## src/rtl/uart_pkg.sv

```systemverilog
// Shared definitions for the word UART link: transmitter state encoding and
// helpers that turn link parameters into bit timing and counter widths.
package uart_pkg;

  typedef enum logic [1:0] {
    IDLE,
    START,
    DATA,
    STOP
  } tx_state_t;

  // Clock cycles per serial bit (integer division, truncating).
  function automatic int clks_per_bit(input int clq_freq, input int baud_rate);
    return clq_freq / baud_rate;
  endfunction

  // Number of serial frames needed to carry one word.
  function automatic int word_parts(input int word_size, input int word_part);
    return word_size / word_part;
  endfunction

  // Width of a counter that must hold 0..n-1; never narrower than one bit.
  function automatic int cnt_width(input int n);
    return (n > 1) ? $clog2(n) : 1;
  endfunction

endpackage

```

## src/rtl/baud_counter.sv

```systemverilog
// Free-running bit-period counter. Counts 0..CLKS_PER_BIT-1 and flags the
// terminal count; clear holds it at zero so a new bit period starts cleanly.
module baud_counter
  import uart_pkg::*;
#(
  parameter int CLKS_PER_BIT = 10
) (
  input  logic clock,
  input  logic reset,
  input  logic clear,
  output logic tick
);

  localparam int CNT_W = cnt_width(CLKS_PER_BIT);
  localparam logic [CNT_W-1:0] LAST = CNT_W'(CLKS_PER_BIT - 1);

  logic [CNT_W-1:0] count_reg;

  // Count cycles within a bit, wrapping on terminal count.
  always_ff @(posedge clock) begin
    if (!reset || clear) begin
      count_reg <= '0;
    end else if (tick) begin
      count_reg <= '0;
    end else begin
      count_reg <= count_reg + 1'b1;
    end
  end

  assign tick = (count_reg == LAST);

endmodule

```

## src/rtl/uart_word_tx.sv

```systemverilog
// Word-level UART transmitter. Accepts one word per valid/ready handshake and
// sends it as WORD_SIZE/WORD_PART back-to-back 8N1-style frames, least
// significant part first and each part LSB first.
module uart_word_tx
  import uart_pkg::*;
#(
  parameter int WORD_SIZE = 32,
  parameter int WORD_PART = 8,
  parameter int CLQ_FREQ  = 200_000_000,
  parameter int BAUD_RATE = 115200
) (
  input  logic                 clock,
  input  logic                 reset,
  input  logic [WORD_SIZE-1:0] data_in,
  input  logic                 w_valid,
  output logic                 ready,
  output logic                 sig_out,
  output logic                 busy
);

  localparam int CLKS_PER_BIT = clks_per_bit(CLQ_FREQ, BAUD_RATE);
  localparam int PARTS        = word_parts(WORD_SIZE, WORD_PART);
  localparam int BIT_W        = cnt_width(WORD_PART);
  localparam int PART_W       = cnt_width(PARTS);
  localparam logic [BIT_W-1:0]  LAST_BIT  = BIT_W'(WORD_PART - 1);
  localparam logic [PART_W-1:0] LAST_PART = PART_W'(PARTS - 1);

  // Reject parameter sets that cannot be framed correctly.
  generate
    if ((WORD_SIZE % WORD_PART) != 0) begin : g_bad_split
      $error("uart_word_tx: WORD_SIZE must be a multiple of WORD_PART");
    end
    if (CLKS_PER_BIT < 2) begin : g_bad_baud
      $error("uart_word_tx: CLQ_FREQ/BAUD_RATE must be at least 2");
    end
  endgenerate

  tx_state_t             state_reg, state_next;
  logic [WORD_SIZE-1:0]  shift_reg, shift_next;
  logic [BIT_W-1:0]      bit_cnt_reg, bit_cnt_next;
  logic [PART_W-1:0]     part_cnt_reg, part_cnt_next;
  logic                  sig_reg, sig_next;
  logic                  tick;
  logic                  clear;

  // Bit timing restarts from zero on the accept edge because the counter is
  // held clear for the whole time the transmitter sits idle.
  assign clear = (state_reg == IDLE);

  baud_counter #(
    .CLKS_PER_BIT(CLKS_PER_BIT)
  ) u_baud (
    .clock(clock),
    .reset(reset),
    .clear(clear),
    .tick (tick)
  );

  // State and datapath registers; the line itself is registered so it never
  // glitches and has no path from the inputs.
  always_ff @(posedge clock) begin
    if (!reset) begin
      state_reg    <= IDLE;
      shift_reg    <= '0;
      bit_cnt_reg  <= '0;
      part_cnt_reg <= '0;
      sig_reg      <= 1'b1;
    end else begin
      state_reg    <= state_next;
      shift_reg    <= shift_next;
      bit_cnt_reg  <= bit_cnt_next;
      part_cnt_reg <= part_cnt_next;
      sig_reg      <= sig_next;
    end
  end

  // Next-state logic. The whole word shifts right one bit per data bit, so
  // after one part the next part's LSB is already sitting in bit 0.
  always_comb begin
    state_next    = state_reg;
    shift_next    = shift_reg;
    bit_cnt_next  = bit_cnt_reg;
    part_cnt_next = part_cnt_reg;
    case (state_reg)
      IDLE: begin
        if (w_valid) begin
          shift_next    = data_in;
          bit_cnt_next  = '0;
          part_cnt_next = '0;
          state_next    = START;
        end
      end
      START: begin
        if (tick) begin
          state_next = DATA;
        end
      end
      DATA: begin
        if (tick) begin
          shift_next = shift_reg >> 1;
          if (bit_cnt_reg == LAST_BIT) begin
            bit_cnt_next = '0;
            state_next   = STOP;
          end else begin
            bit_cnt_next = bit_cnt_reg + 1'b1;
          end
        end
      end
      STOP: begin
        if (tick) begin
          if (part_cnt_reg != LAST_PART) begin
            part_cnt_next = part_cnt_reg + 1'b1;
            state_next    = START;
          end else begin
            part_cnt_next = '0;
            state_next    = IDLE;
          end
        end
      end
      default: begin
        state_next = IDLE;
      end
    endcase
  end

  // Output logic: line level for the upcoming state, plus handshake flags.
  always_comb begin
    sig_next = 1'b1;
    case (state_next)
      START:   sig_next = 1'b0;
      DATA:    sig_next = shift_next[0];
      default: sig_next = 1'b1;
    endcase
    ready = (state_reg == IDLE);
    busy  = (state_reg != IDLE);
  end

  assign sig_out = sig_reg;

endmodule

```

## config.mk

```make
export PLATFORM = asap7
export DESIGN_NAME = uart_word_tx
export DESIGN_NICKNAME = d
export VERILOG_FILES = /design/src/rtl/uart_pkg.sv /design/src/rtl/baud_counter.sv /design/src/rtl/uart_word_tx.sv
export SDC_FILE = /design/constraint.sdc
export NUM_CORES = 1
export LEC_CHECK = 0
export BUFFER_PORTS_ARGS = -buffer_cell BUFx2_ASAP7_75t_R
export CORE_AREA = 1.5 1.5 12.5 12.7
export CORNER = BC
export CTS_CLUSTER_DIAMETER = 40
export DETAILED_ROUTE_END_ITERATION = 8
export DIE_AREA = 0 0 14 14.2
export PLACE_DENSITY = 0.47
export REMOVE_ABC_BUFFERS = 1
export SETUP_SLACK_MARGIN = 15.0
export SLEW_MARGIN = 20
export SYNTH_ARGS = -nofsm -noshare
export SYNTH_HDL_FRONTEND = slang
export SYNTH_HIERARCHICAL = 1
export SYNTH_MINIMUM_KEEP_SIZE = 0
export SYNTH_SLANG_ARGS = --single-unit
```

## constraint.sdc

```tcl
# times in ps, capacitances in fF
create_clock -name clock -period 570 [get_ports clock]
set_clock_uncertainty 20 [all_clocks]
set_input_delay 114 -clock clock [delete_from_list [all_inputs] [get_ports clock]]
set_output_delay 114 -clock clock [all_outputs]
set_load 10 [all_outputs]
```

==> flow_metrics.tcl, run 1 <==
set metrics [dict create \
    syn-cell-area_um2 35.4 \
    worstPathRequired_ps 436 \
    die_x_um 14 \
    initial_core_util 0.292 \
    synth_simple_gate_area_frac 0.224 \
    worst_r2r_startpoint "u_baud/count_reg[0]" \
    timing.critical_path.buf_inv 2 \
    timing.fmax_mhz 2860 \
    worst_r2r_path_depth 7 \
    floorplan.die_area_um2 199 \
    hold_buffers_post_cts 0 \
    via_density 6.12 \
    port-buffer-count 37 \
    critPathMaxStageDelay_ps 67 \
    routed_wire_length_per_instance_um 1.73 \
    timing.reg2reg.setup_slack_ps 264 \
    critical_path_sink_type "output port" \
    xor_xnor_portion_of_the_synthesized_cell_area 0.0226 \
    min_from "shift_reg[0]" \
    floorplan.io_pins 38 \
    result_of_the_run "completed" \
    postRouteAntennaNets 0 \
    multiInputGateArea_um2 17.3 \
    ir_drop_uv 2140 \
    arrival_ps 216 \
    worst_hold_path_type "flip-flop to flip-flop" \
    final_max_slew_viol_count 0 \
    holdPathEnd "shift_reg[0]" \
    largest_reg_flops 32 \
    routed-via-count 2338 \
    ys_seq_area_frac 0.420 \
    grt_overflow 0 \
    drtIter0Drc 58 \
    wire_length_after_detailed_routing_um 661 \
    cell_pwr_density_nw_per_um2 6380 \
    layout_commonest_cell "DFFHQNx1_ASAP7_75t_R" \
    die_h_um 14.2 \
    relSlewSlack 0.548 \
    final_layout_size_suffix_gt1_frac 0.350 \
    cts_inserted_buffers 5 \
    floorplan.core_area_um2 121 \
    ys_seq_elements 51 \
    cp_max_fo 34 \
    synth_compound_gate_area_share 0.241 \
    cts.reportedPaths.clkPinSlew_ps 21 \
    area_delta_synth_final_pct 12.4 \
    finalSetupViolCount 0 \
    cts_resized 0 \
    synth-warning-count 33 \
    layout.area.seq_um2 14.9 \
    mostFrequentLayoutCells "DFFHQNx1_ASAP7_75t_R, INVx1_ASAP7_75t_R, BUFx2_ASAP7_75t_R, NOR2x1_ASAP7_75t_R, AO32x1_ASAP7_75t_R" \
    first_pass_drt_iterations 2 \
    rsz0062_at_grt "false" \
    grt_max_degree 42 \
    worst_skew_pair.late_latency_ps 44 \
    cp_cell_sequence "AND2x2 -> INVx1 -> BUFx2" \
    final_number_of_hold_violating_endpoints 0 \
    postSynthCellCount 274 \
    setup_total_negative_slack_ps 0 \
    antenna_cells 0 \
    clockBufferDepth 2 \
    n_fill_cell 593 \
    clock-sinks 51 \
    critPathKind "flip-flop to output port" \
    cp_slowest_cell "DFFHQNx1_ASAP7_75t_R" \
    syn_area_per_cell_um2 0.129 \
    finalNonFillerCells 382 \
    netlist.area_leader.share 0.420 \
    largest_family_of_logic_cells_by_synthesized_area "compound AO/OA/AOI/OAI gates" \
    groute.usage.overall 0.0404 \
    critPathTopFamily "flip-flops" \
    gp_routability_congestion 0.483 \
    synth_top_cell_by_area "DFFHQNx1_ASAP7_75t_R" \
    critical_path.startpoint_type "flip-flop" \
    h_tree_depth_reported_by_cts 2 \
    regToRegEndpoint "sig_out" \
    drc 0 \
    post_synth_main_area_contributors "DFFHQNx1_ASAP7_75t_R, AO32x1_ASAP7_75t_R, OA21x2_ASAP7_75t_R, NOR2x1_ASAP7_75t_R, INVx1_ASAP7_75t_R" \
    adder_cell_fraction_of_synth_area 0 \
    leakagePower_nw 22.8 \
    cts_tree "built" \
    synth_cell_types 32 \
    grt_pass1_vias 2271 \
    ctsRootBufferMaster "BUFx4_ASAP7_75t_R" \
    wire_length_of_the_first_global_routing_pass_um 1050 \
    dpl_cells 374 \
    layout.nets 334 \
    hold-path-cell-count 2 \
    cts.repair_timing.setup_buffer_count 0 \
    fin_crit_ps 350 \
    row_count 41 \
    place.detailed.hpwl_um 417 \
    tightest_slew_ps 145 \
    cap_violations 0 \
    final_min_period_over_clock_period 0.613 \
]
## worst reg2reg max path, stage by stage, from the launching register on
cell and delay (ps):
DFFHQNx1_ASAP7_75t_R 50, OR3x1_ASAP7_75t_R 33, OR5x1_ASAP7_75t_R 35, INVx1_ASAP7_75t_R 21, AO31x2_ASAP7_75t_R 64, OR2x2_ASAP7_75t_R 48
AND4x1_ASAP7_75t_R 25, OAI21x1_ASAP7_75t_R 7
## cells by family (layout without fill, tap and decap cells)
family                 count (synthesis)  count (layout)
AND/OR/NAND/NOR                       83              83
AO/OA/AOI/OAI                         76              76
buffers and inverters                 59              85
flip-flops                            51              51
XOR/XNOR                               5               5
## layer usage
layer / wire, um / vias up / GRT usage
M7: 0 / - / 0
M3: 285 / 72 / 0.0723
M2: 293 / 1243 / 0.0921
M4: 37 / 30 / 0.0155
M1: - / 993 / -
M5: 45 / 0 / 0.0197
M6: 0 / 0 / 0
## report_power, final
group	total (mW)	internal, mW	switching (mW)
clock network	0.0748	0.0319	0.0429
registers	0.145	0.141	0.00439
logic	0.0342	0.0166	0.0176
## stage by stage
stage               utilization  setup slack [ps]  area, um2  hold slack (ps)  power [mW]
finish                    0.328               220       39.8             25.8       0.254
global route              0.328               211       39.8             27.8       0.262
floorplan                     -               265       33.9             24.4       0.173
detailed placement        0.321               212       39.0             25.7       0.185
global placement          0.321               213       39.0             25.3       0.185
CTS                       0.328               219       39.8             25.9       0.256
## cell type report
cell class                      instances  area share
Clock buffer                            8      0.0205
Timing Repair Buffer                   37      0.0677
Sequential cell                        51       0.373
Inverter                               40      0.0443
Multi-Input combinational cell        164       0.434
Tap cell                               82      0.0601
## cells in the mapped netlist
cell type / number
AND2x2_ASAP7_75t_R: 8
OR4x2_ASAP7_75t_R: 1
XOR2x2_ASAP7_75t_R: 4
NAND2x1_ASAP7_75t_R: 9
OR3x1_ASAP7_75t_R: 6
OAI21x1_ASAP7_75t_R: 8
OR2x4_ASAP7_75t_R: 2
AND4x1_ASAP7_75t_R: 4
OA211x2_ASAP7_75t_R: 2
AND3x4_ASAP7_75t_R: 2
OR5x2_ASAP7_75t_R: 1
AND3x2_ASAP7_75t_R: 2
BUFx4f_ASAP7_75t_R: 1
XNOR2x2_ASAP7_75t_R: 1
AOI22x1_ASAP7_75t_R: 1
INVx1_ASAP7_75t_R: 39
OA21x2_ASAP7_75t_R: 30
BUFx2_ASAP7_75t_R: 13
AND3x1_ASAP7_75t_R: 6
AO31x2_ASAP7_75t_R: 1
AO32x1_ASAP7_75t_R: 32
DFFHQNx1_ASAP7_75t_R: 51
OR5x1_ASAP7_75t_R: 1
BUFx3_ASAP7_75t_R: 5
AO21x1_ASAP7_75t_R: 1
AOI21x1_ASAP7_75t_R: 1
NOR2x1_ASAP7_75t_R: 34
INVx2_ASAP7_75t_R: 1
OR4x1_ASAP7_75t_R: 2
AND2x4_ASAP7_75t_R: 2
OR3x4_ASAP7_75t_R: 1
OR2x2_ASAP7_75t_R: 2
## worst max-delay path by stage
stage | start | endpoint | cells after the start
3_3_place_gp | w_valid | sig_out | 6
5_1_grt | state_reg[0] | busy | 3
3_5_place_dp | w_valid | sig_out | 6
6_report | state_reg[0] | busy | 3
2_1_floorplan | state_reg[0] | busy | 2
4_1_cts | state_reg[0] | busy | 3
(Power assumes the default switching activity.)
==> run 2: changes to the inputs <==
Settings changed: PLACE_DENSITY 0.47 to 0.49.
Clock period 570 ps to 320 ps, I/O delays scaled along.
==> flow_metrics.tcl, run 2 (synthesis gave the netlist of run 1 again) <==
set metrics [dict create \
    cp_slowest_cell "DFFHQNx1_ASAP7_75t_R" \
    timing.critical_path.buf_inv 2 \
    finalPower_mw 0.453 \
    die_h_um 14.2 \
    grt_max_degree 34 \
    floorplan.io_pins 38 \
    rsz0062_at_grt "false" \
    antenna_cells 0 \
    critPathLaunch "state_reg[0]" \
    critPathKind "flip-flop to output port" \
    cts_tree "built" \
    tightest_slew_ps 79.2 \
    critical_path_sink_type "output port" \
    ir_drop_uv 2880 \
    clock-sinks 51 \
    largest_reg_flops 32 \
    die_x_um 14 \
    dp_slack_ps 58.4 \
    routed-via-count 2398 \
    setup_total_negative_slack_ps 0 \
    n_fill_cell 602 \
    cts.reportedPaths.clkPinSlew_ps 21 \
    layout_commonest_cell "DFFHQNx1_ASAP7_75t_R" \
    mostFrequentLayoutCells "DFFHQNx1_ASAP7_75t_R, INVx1_ASAP7_75t_R, BUFx2_ASAP7_75t_R, NOR2x1_ASAP7_75t_R, AO32x1_ASAP7_75t_R" \
    ctsRootBufferMaster "BUFx4_ASAP7_75t_R" \
    leakagePower_nw 23.2 \
    first_pass_drt_iterations 2 \
    wire_length_of_the_first_global_routing_pass_um 1060 \
    cell_pwr_density_nw_per_um2 11300 \
    drc 0 \
    drtIter0Drc 53 \
    critPathMaxStageDelay_ps 67 \
    critPathCapture "busy" \
    worst_r2r_startpoint "u_baud/count_reg[0]" \
    port-buffer-count 37 \
    relSlewSlack 0.753 \
    grt_pass1_vias 2352 \
    area_delta_synth_final_pct 13.6 \
    final.hold.worst_slack_ps 16.7 \
    initial_core_util 0.292 \
    floorplan.core_area_um2 121 \
    worst_r2r_path_depth 7 \
    final_number_of_hold_violating_endpoints 0 \
    place.detailed.hpwl_um 446 \
    cp_max_fo 17 \
    cts_resized 0 \
    groute.usage.overall 0.0404 \
    cp_cell_sequence "AND2x2 -> INVx1 -> BUFx2" \
    row_count 41 \
    finalNonFillerCells 386 \
    worstPathRequired_ps 236 \
    final_layout_size_suffix_gt1_frac 0.359 \
    cts.repair_timing.setup_buffer_count 0 \
    floorplan.die_area_um2 199 \
    routed_wire_length_per_instance_um 1.68 \
    critical_path.startpoint_type "flip-flop" \
    timing.reg2reg.setup_slack_ps 55 \
    h_tree_depth_reported_by_cts 2 \
    layout.nets 338 \
    grt_overflow 0 \
    worst_skew_pair.late_latency_ps 43 \
    setup_slack_ps 40.2 \
    hold_buffers_post_cts 0 \
    final_min_period_over_clock_period 0.874 \
    via_density 6.21 \
    cts_inserted_buffers 5 \
    worst_hold_path_type "primary input to flip-flop" \
    gp_routability_congestion 0.504 \
    fin_crit_ps 280 \
    clockBufferDepth 2 \
    regToRegEndpoint "shift_reg[25]" \
    cap_violations 0 \
    dpl_cells 378 \
    result_of_the_run "completed" \
    arrival_ps 196 \
    final_max_slew_viol_count 0 \
    wire_length_after_detailed_routing_um 650 \
    timing.fmax_mhz 3570 \
    finalSetupViolCount 0 \
    critPathTopFamily "flip-flops" \
    worstSetupPathDepth 3 \
    postRouteAntennaNets 0 \
]
==> run 2: power by group <==
| group | internal (mW) | switching (mW) |
|---|---|---|
| sequential | 0.250 | 0.00791 |
| clock | 0.0568 | 0.0759 |
| combinational | 0.0306 | 0.0317 |
| total | 0.338 | 0.115 |
==> run 2: metrics by stage <==
stage | cell area, um2 | utilization
after floorplan | 33.9 | -
after global placement | 39.4 | 0.325
after detailed placement | 39.4 | 0.325
after CTS | 40.2 | 0.331
after global routing | 40.2 | 0.331
final | 40.2 | 0.331
==> run 2: final cells by class <==
| type | instances | area (um2) | area share |
|---|---|---|---|
| inverters | 40 | 1.76 | 0.0439 |
| flip-flops and latches | 51 | 14.9 | 0.370 |
| multi-input cells | 164 | 17.3 | 0.430 |
| clock buffers | 8 | 0.816 | 0.0203 |
| well taps | 82 | 2.39 | 0.0594 |
| repair buffers | 41 | 3.11 | 0.0772 |
==> run 2: layer usage <==
| metal | vias to the layer above | GRT usage | part of all wire | wire length (um) |
|---|---|---|---|---|
| M7 | - | 0 | 0 | 0 |
| M3 | 93 | 0.0763 | 0.45 | 294 |
| M2 | 1273 | 0.0919 | 0.42 | 276 |
| M1 | 1001 | - | - | - |
| M5 | 0 | 0.0166 | 0.063 | 41 |
| M4 | 31 | 0.0133 | 0.058 | 38 |
| M6 | 0 | 0 | 0 | 0 |
==> run 2: worst register-to-register path: stages, from the launching register on <==
cell	delay [ps]
DFFHQNx1_ASAP7_75t_R	50
OR3x1_ASAP7_75t_R	33
OR5x1_ASAP7_75t_R	34
INVx1_ASAP7_75t_R	20
AO31x2_ASAP7_75t_R	40
BUFx6f_ASAP7_75t_R	29
NOR2x1_ASAP7_75t_R	21
OA21x2_ASAP7_75t_R	18
==> run 2: worst min path at each step <==
stage                   startpoint                  end  cells after the start
6_report                data_in[0]         shift_reg[0]                      3
5_1_grt                 data_in[0]         shift_reg[0]                      3
4_1_cts                 data_in[0]         shift_reg[0]                      3
3_5_place_dp          shift_reg[0]         shift_reg[0]                      2
3_3_place_gp   u_baud/count_reg[9]  u_baud/count_reg[9]                      2
2_1_floorplan  u_baud/count_reg[9]  u_baud/count_reg[9]                      2
